[src/rtl/scs8hd_sedfxtp_bank.sv]
// scs8hd_sedfxtp_bank: WIDTH-bit holding register with per-bit data enable,
// CHAINS parallel scan chains and a saturating shift-progress counter.
// Build option: define SEDF_BANK_SCO_RETIME_EN to put a lockup flop on each SCO.
module scs8hd_sedfxtp_bank #(
    parameter int unsigned WIDTH  = 8,
    parameter int unsigned CHAINS = 1
) (
    input  logic                                 CLK,
    input  logic                                 RESET,
    input  logic [WIDTH-1:0]                     D,
    input  logic [WIDTH-1:0]                     DE,
    input  logic [CHAINS-1:0]                    SCD,
    input  logic                                 SCE,
    output logic [WIDTH-1:0]                     Q,
    output logic [CHAINS-1:0]                    SCO,
    output logic [$clog2(WIDTH/CHAINS+1)-1:0]    SHIFT_CNT,
    output logic                                 SHIFT_DONE
);

    localparam int unsigned L  = WIDTH / CHAINS;
    localparam int unsigned CW = $clog2(L + 1);

    logic [WIDTH-1:0]  q_r;
    logic [WIDTH-1:0]  q_func;
    logic [WIDTH-1:0]  q_shift;
    logic [WIDTH-1:0]  q_next;
    logic [CHAINS-1:0] chain_lsb;
    logic [CW-1:0]     cnt_r;
    logic [CW-1:0]     cnt_next;
    logic              done_r;

    // Functional update: each bit loads D only when its enable is set.
    // Per-bit ternary keeps X on DE[i] visible when D[i] and Q[i] differ.
    always_comb begin
        q_func = q_r;
        for (int i = 0; i < int'(WIDTH); i++) begin
            q_func[i] = DE[i] ? D[i] : q_r[i];
        end
    end

    // Shift path and chain exit bits: SCD enters at the chain MSB, LSB exits.
    for (genvar c = 0; c < int'(CHAINS); c++) begin : g_chain
        if (L == 1) begin : g_single
            assign q_shift[c] = SCD[c];
        end else begin : g_multi
            assign q_shift[c*L +: L] = {SCD[c], q_r[c*L+1 +: L-1]};
        end
        assign chain_lsb[c] = q_r[c*L];
    end

    // Mode select; SCE^SCE is 0 for a known SCE and X otherwise, so an
    // unknown scan enable corrupts every bit in simulation.
    always_comb begin
        q_next = SCE ? q_shift : q_func;
        q_next = q_next ^ {WIDTH{SCE ^ SCE}};
    end

    // Shift counter: counts consecutive shift cycles, saturating at L.
    always_comb begin
        cnt_next = '0;
        if (SCE) begin
            cnt_next = (cnt_r == CW'(L)) ? cnt_r : cnt_r + CW'(1);
        end
    end

    // Register bank, counter and registered done flag.
    always_ff @(posedge CLK) begin
        if (RESET) begin
            q_r    <= '0;
            cnt_r  <= '0;
            done_r <= 1'b0;
        end else begin
            q_r    <= q_next;
            cnt_r  <= cnt_next;
            done_r <= (cnt_next == CW'(L));
        end
    end

`ifdef SEDF_BANK_SCO_RETIME_EN
    logic [CHAINS-1:0] sco_r;

    // Lockup stage on the scan outputs; runs every cycle in both modes.
    always_ff @(posedge CLK) begin
        if (RESET) begin
            sco_r <= '0;
        end else begin
            sco_r <= chain_lsb;
        end
    end

    assign SCO = sco_r;
`else
    assign SCO = chain_lsb;
`endif

    assign Q          = q_r;
    assign SHIFT_CNT  = cnt_r;
    assign SHIFT_DONE = done_r;

endmodule

[config.mk]
export PLATFORM = asap7
export DESIGN_NAME = scs8hd_sedfxtp_bank
export DESIGN_NICKNAME = d
export VERILOG_FILES = /design/src/rtl/scs8hd_sedfxtp_bank.sv
export SDC_FILE = /design/constraint.sdc
export NUM_CORES = 1
export LEC_CHECK = 0
export BUFFER_PORTS_ARGS = -buffer_cell BUFx4_ASAP7_75t_R
export CORE_MARGIN = 1
export CORE_UTILIZATION = 35
export CORNER = BC
export DETAILED_ROUTE_END_ITERATION = 10
export PLACE_DENSITY_LB_ADDON = 0.15
export SYNTH_ARGS = -nofsm -noshare
export SYNTH_HDL_FRONTEND = slang
export SYNTH_SLANG_ARGS = --single-unit
[constraint.sdc]
# times in ps, capacitances in fF
create_clock -name CLK -period 190 [get_ports CLK]
set_clock_uncertainty 10 [all_clocks]
set_input_delay 0 -clock CLK [delete_from_list [all_inputs] [get_ports CLK]]
set_output_delay 0 -clock CLK [all_outputs]
set_load 2 [all_outputs]
==> results of run 1 <==
[state kept, by name, summed over array words and instances (netlist names)]
name,cells
Q,8
SHIFT_CNT,4
SHIFT_DONE,1
[cells by family after synthesis]
kind of cell	Yosys count	share of synthesized area, %
simple gates	19	18.37
compound gates	18	26.84
buf+inv	18	11.50
flops	13	41.53
xor+xnor	1	1.757
[placed cells by master (no fill, tap or decap)]
cell	count
BUFx4	33
OR3x1	3
INVx1	13
XOR2x2	1
OA211x2	8
NAND2x1	7
AND2x2	3
INVx2	2
DFFHQNx1	13
OA21x2	2
NOR2x1	2
AND3x1	3
AOI211x1	7
AND4x1	1
BUFx2	30
AO21x1	1
[how the worst max path moves through the flow]
stage | cells past startpoint | slack (ps) | to | startpoint
2_1_floorplan | 3 | 67 | SHIFT_CNT[3]$_SDFF_PP0_ | SHIFT_CNT[0]$_SDFF_PP0_
3_3_place_gp | 3 | 65 | SHIFT_CNT[3]$_SDFF_PP0_ | SHIFT_CNT[0]$_SDFF_PP0_
4_1_cts | 2 | 66 | SHIFT_CNT[0] | SHIFT_CNT[0]$_SDFF_PP0_
3_5_place_dp | 3 | 64 | SHIFT_CNT[3]$_SDFF_PP0_ | SHIFT_CNT[0]$_SDFF_PP0_
6_report | 2 | 66 | SHIFT_CNT[0] | SHIFT_CNT[0]$_SDFF_PP0_
5_1_grt | 2 | 61 | SHIFT_CNT[0] | SHIFT_CNT[0]$_SDFF_PP0_
[per-layer routing]
layer	share of wire, %	wire length, um	global-route usage [%]
M7	0	0	0
M6	0	0	0
M5	6.1	12	2.304
M4	14	27	4.257
M3	47	94	10.13
M2	32	63	9.328
[critical path: cells and delay by family (launching register included)]
kind	cells	cell delay, ps
buf+inv	2	35
flops	1	49
[stage by stage]
step / setup slack, ps / util [%] / hold WS [ps]
3_5_place_dp: 63.66 / 53.43 / 11.47
5_1_grt: 61.00 / 62.29 / 4.827
2_1_floorplan: 66.82 / - / 0.6569
6_report: 66.34 / 62.29 / 4.560
4_1_cts: 66.42 / 62.29 / 4.027
3_3_place_gp: 65.41 / 53.43 / 11.62
[layout make-up]
type | instances | area, um^2 | share of cell area, %
multi-input cells | 38 | 4.287 | 27.89
well taps | 36 | 1.050 | 6.831
repair buffers | 59 | 5.263 | 34.25
flip-flops and latches | 13 | 3.791 | 24.67
inverters | 15 | 0.6853 | 4.459
clock buffers | 4 | 0.2916 | 1.898
[report_power, final]
| part | switching [uW] | total (uW) | internal [uW] | leakage (uW) |
|---|---|---|---|---|
| logic | 22.7 | 64.1 | 41.4 | 0.00648 |
| clock network | 32.6 | 60.6 | 28.0 | 0.000174 |
| registers | 5.08 | 114 | 109 | 0.00211 |
==> results_dict.tcl, run 1 <==
set metrics [dict create \
    min_from "D[1]" \
    end_kind "output pin" \
    clk_path_buf_depth 2 \
    period_share_pct 65.08 \
    grt_first_pass_wirelength_um 339 \
    ys_seq_elements 13 \
    p_leak_uw 0.008758 \
    cp.arrival_ps 114 \
    core_area_um2 24.67 \
    drc 0 \
    cellPowerDensity_nw_per_um2 15520 \
    synth.distinct_cells 16 \
    netlist_instances 69 \
    synth.area.top_cells "DFFHQNx1 42%, AOI211x1 13%, OA211x2 10%, NAND2x1 6.7%, INVx1 6.2%" \
    portBuffers 33 \
    dp_cells 135 \
    fin_setup_tns_ps 0 \
    via_per_inst 5.024 \
    slowest_stage "DFFHQNx1" \
    gp_congestion 0.4803 \
    hold_end "Q[1]$_SDFFE_PP0P_" \
    fillers 147 \
    yosys-top-cells-count "13 x DFFHQNx1, 13 x INVx1, 8 x OA211x2" \
    yosys.area.top_type_share_pct 41.53 \
    design_area_um2 15.37 \
    clock-sinks 13 \
    ys_seq_area_share_pct 41.53 \
    rsz0062_at_grt "false" \
    drive_above_1_share_pct 61.24 \
    r2r_setup_slack_ps 67 \
    boundaryPins 34 \
    rows 18 \
    r2r_cells 3 \
    synthesis.nets 89 \
    grt_pass1_vias 848 \
    routedWlPerCell_um 1.200 \
    report.final.slew_viol_count 0 \
    r2r-end "SHIFT_CNT[3]$_SDFF_PP0_" \
    syn-mean-instance-area_um2 0.1323 \
    timing.fmax_mhz 8087 \
    synth_top_area_cell "DFFHQNx1" \
    grt_max_degree 9 \
    nets 150 \
    crit_chain "INVx1 > BUFx4" \
    fin_cells 165 \
    startpoint_type "flip-flop" \
    areaGrowthSynthToFinish_pct 68.37 \
    min_delay_path_depth 5 \
    status "finished, final reports clean" \
    worst_pin_slew_ps 35.24 \
    postCtsSetupRepairBufs 0 \
    placedInstanceArea_um2 13.18 \
    wl_um 198 \
    netlist_area_um2 9.127 \
    ys_warn_count 1 \
    crit_fanout 5 \
    hold_viol_final 0 \
    synthFlopType "DFFHQNx1" \
    dr.pass1.iters 2 \
    detail-route-antenna-nets 0 \
    die_h_um 7.106 \
    period_minus_slack_ps 123.7 \
    clockRootBuffer "BUFx2" \
    clk_latency_ps 30 \
    cts_made_buffers 3 \
    path_clk_slew_ps 17 \
    die_area_um2 50.50 \
    cts_hold_buf 26 \
    n_antenna_cell 0 \
    async_flop_share_pct 0 \
    cts.repair.resized 0 \
    num_vias 829 \
    maxSlewHeadroom_pct 88.99 \
    grt-ovfl-total 0 \
    cts_tree "done" \
    grt_usage_pct 5.272 \
    holdCritPathClass "input pin to flip-flop" \
    cpPeakStageDelay_ps 49 \
    hpwl_um 142.8 \
    initial_core_util_pct 37.00 \
    power.total_uw 238.4 \
    ir_drop_v 0.008257 \
    drv_cap 0 \
    critical_path_class "flip-flop to output pin" \
    setup_viol 0 \
    cp_data_required_time_ps 180 \
    drtIter0Drc 27 \
    h-tree-depth 1 \
    reg2reg_from "SHIFT_CNT[0]$_SDFF_PP0_" \
    fp.dieW_um 7.106 \
]
Note: power is estimated with default switching activity, not from simulation.
==> run 2, diff against run 1 <==
==> constraint.sdc (replaced) <==
# times in ps, capacitances in fF
create_clock -name CLK -period 120 [get_ports CLK]
set_clock_uncertainty 10 [all_clocks]
set_input_delay 0 -clock CLK [delete_from_list [all_inputs] [get_ports CLK]]
set_output_delay 0 -clock CLK [all_outputs]
set_load 2 [all_outputs]
==> results_dict.tcl, run 2 (synthesis gave the netlist of run 1 again) <==
set metrics [dict create \
    die_h_um 7.106 \
    rows 18 \
    hold_ws_ps 4.396 \
    path_clk_slew_ps 18 \
    clock-sinks 13 \
    violations "setup timing" \
    grt_first_pass_wirelength_um 348 \
    hold_viol_final 0 \
    via_per_inst 4.893 \
    worst_pin_slew_ps 33.41 \
    m2_length_um 72 \
    hpwl_um 146.9 \
    clockRootBuffer "BUFx2" \
    h-tree-depth 1 \
    grt_usage_pct 5.344 \
    cts_made_buffers 3 \
    fp.dieW_um 7.106 \
    fillers 128 \
    drive_above_1_share_pct 63.16 \
    startpoint_type "flip-flop" \
    initial_core_util_pct 37.00 \
    setup_viol 2 \
    crit_fanout 5 \
    grt-ovfl-total 0 \
    grt_max_degree 9 \
    end_kind "flip-flop" \
    boundaryPins 34 \
    multi_input_area_um2 4.287 \
    grt_pass1_vias 891 \
    cp.arrival_ps 135 \
    routedWlPerCell_um 1.189 \
    drv_cap 0 \
    dr.pass1.iters 3 \
    rsz0062_at_grt "true" \
    detail-route-antenna-nets 0 \
    cellPowerDensity_nw_per_um2 24270 \
    largest_reg_flops 8 \
    status "finished with violations" \
    fin_ws_ps -1.422 \
    timing.fmax_mhz 8236 \
    drtIter0Drc 11 \
    clk_path_buf_depth 2 \
    final_cell_mix "30 x BUFx2, 30 x BUFx4, 13 x DFFHQNx1" \
    wl_um 201 \
    pre_cts_ws_ps -6.548 \
    wl_m4_um 18 \
    wl_m3_um 97 \
    gp_congestion 0.4823 \
    cp_data_required_time_ps 134 \
    areaGrowthSynthToFinish_pct 72.85 \
    num_vias 827 \
    die_area_um2 50.50 \
    p_leak_uw 0.009228 \
    nets 154 \
    maxSlewHeadroom_pct 89.56 \
    n_antenna_cell 0 \
    cts_tree "done" \
    period_share_pct 101.2 \
    core_area_um2 24.67 \
    drc 0 \
    period_minus_slack_ps 121.4 \
    report.final.slew_viol_count 0 \
    holdCritPathClass "input pin to flip-flop" \
    portBuffers 33 \
    critical_path_class "flip-flop to flip-flop" \
    clk_latency_ps 30 \
    ir_drop_v 0.009031 \
    regArea_um2 3.791 \
]
run 2: changes by cell type in the layout (fill, tap and decap cells not counted):
cell,delta
INVx2,+1
INVx1,-1
BUFx4f,+3
BUFx3,+4
BUFx4,-3
run 2: cell type report:
class                   count  area share, %
clock buffers               4          1.848
inverters                  15          4.436
multi-input cells          38          27.17
flip-flops and latches     13          24.03
well taps                  36          6.654
repair buffers             63          35.86
run 2: repair_timing:
item / CTS / global route
hold buffers: 26 / 0
gates resized for setup: 3 / 1
setup buffers: 2 / 0
setup endpoints to repair: 5 / 6
pin swaps: 0 / 2
hold endpoints to repair: 9 / 0
run 2: final timing paths:
path	start	to	depth (start not counted)	slack, ps
worst max-delay path	SHIFT_CNT[0]$_SDFF_PP0_	SHIFT_CNT[3]$_SDFF_PP0_	3	-1
worst min register to register	Q[4]$_SDFFE_PP0P_	Q[3]$_SDFFE_PP0P_	1	32
worst min-delay path	D[3]	Q[3]$_SDFFE_PP0P_	5	4
worst max register to register	SHIFT_CNT[0]$_SDFF_PP0_	SHIFT_CNT[3]$_SDFF_PP0_	3	-1
run 2: critical path, cell delays in order (launching register included):
cell,delay (ps)
DFFHQNx1,48
OR3x1,30
NOR2x1,11
OA21x2,17
run 2: per-stage QoR:
stage                     cells  utilization, %  TNS [ps]  power (uW)  area (um^2)
after detailed placement    137           54.14    -12.99       269.0        13.36
after global routing        169           63.95    -11.23       394.3        15.78
after global placement      137           54.14    -8.710       268.5        13.36
final                       169           63.95    -2.676       382.9        15.78
after CTS                   169           63.89    -2.921       383.9        15.76
after floorplan              69               -    -5.982       225.9        9.127
run 2: where the power goes:
part	switching, uW	internal, uW	total (uW)
clock network	52.1	44.3	96.5
logic	37.6	69.2	107
registers	7.54	172	180
total	97.3	286	383
run 2: routing by layer:
layer | vias to the layer above | part of all wire [%] | global-route usage [%]
M5 | 0 | 6.5 | 2.816
M2 | 408 | 36 | 9.843
M1 | 357 | - | -
M7 | - | 0 | 0
M3 | 45 | 48 | 10.89
M6 | 0 | 0 | 0
M4 | 17 | 9.0 | 2.588
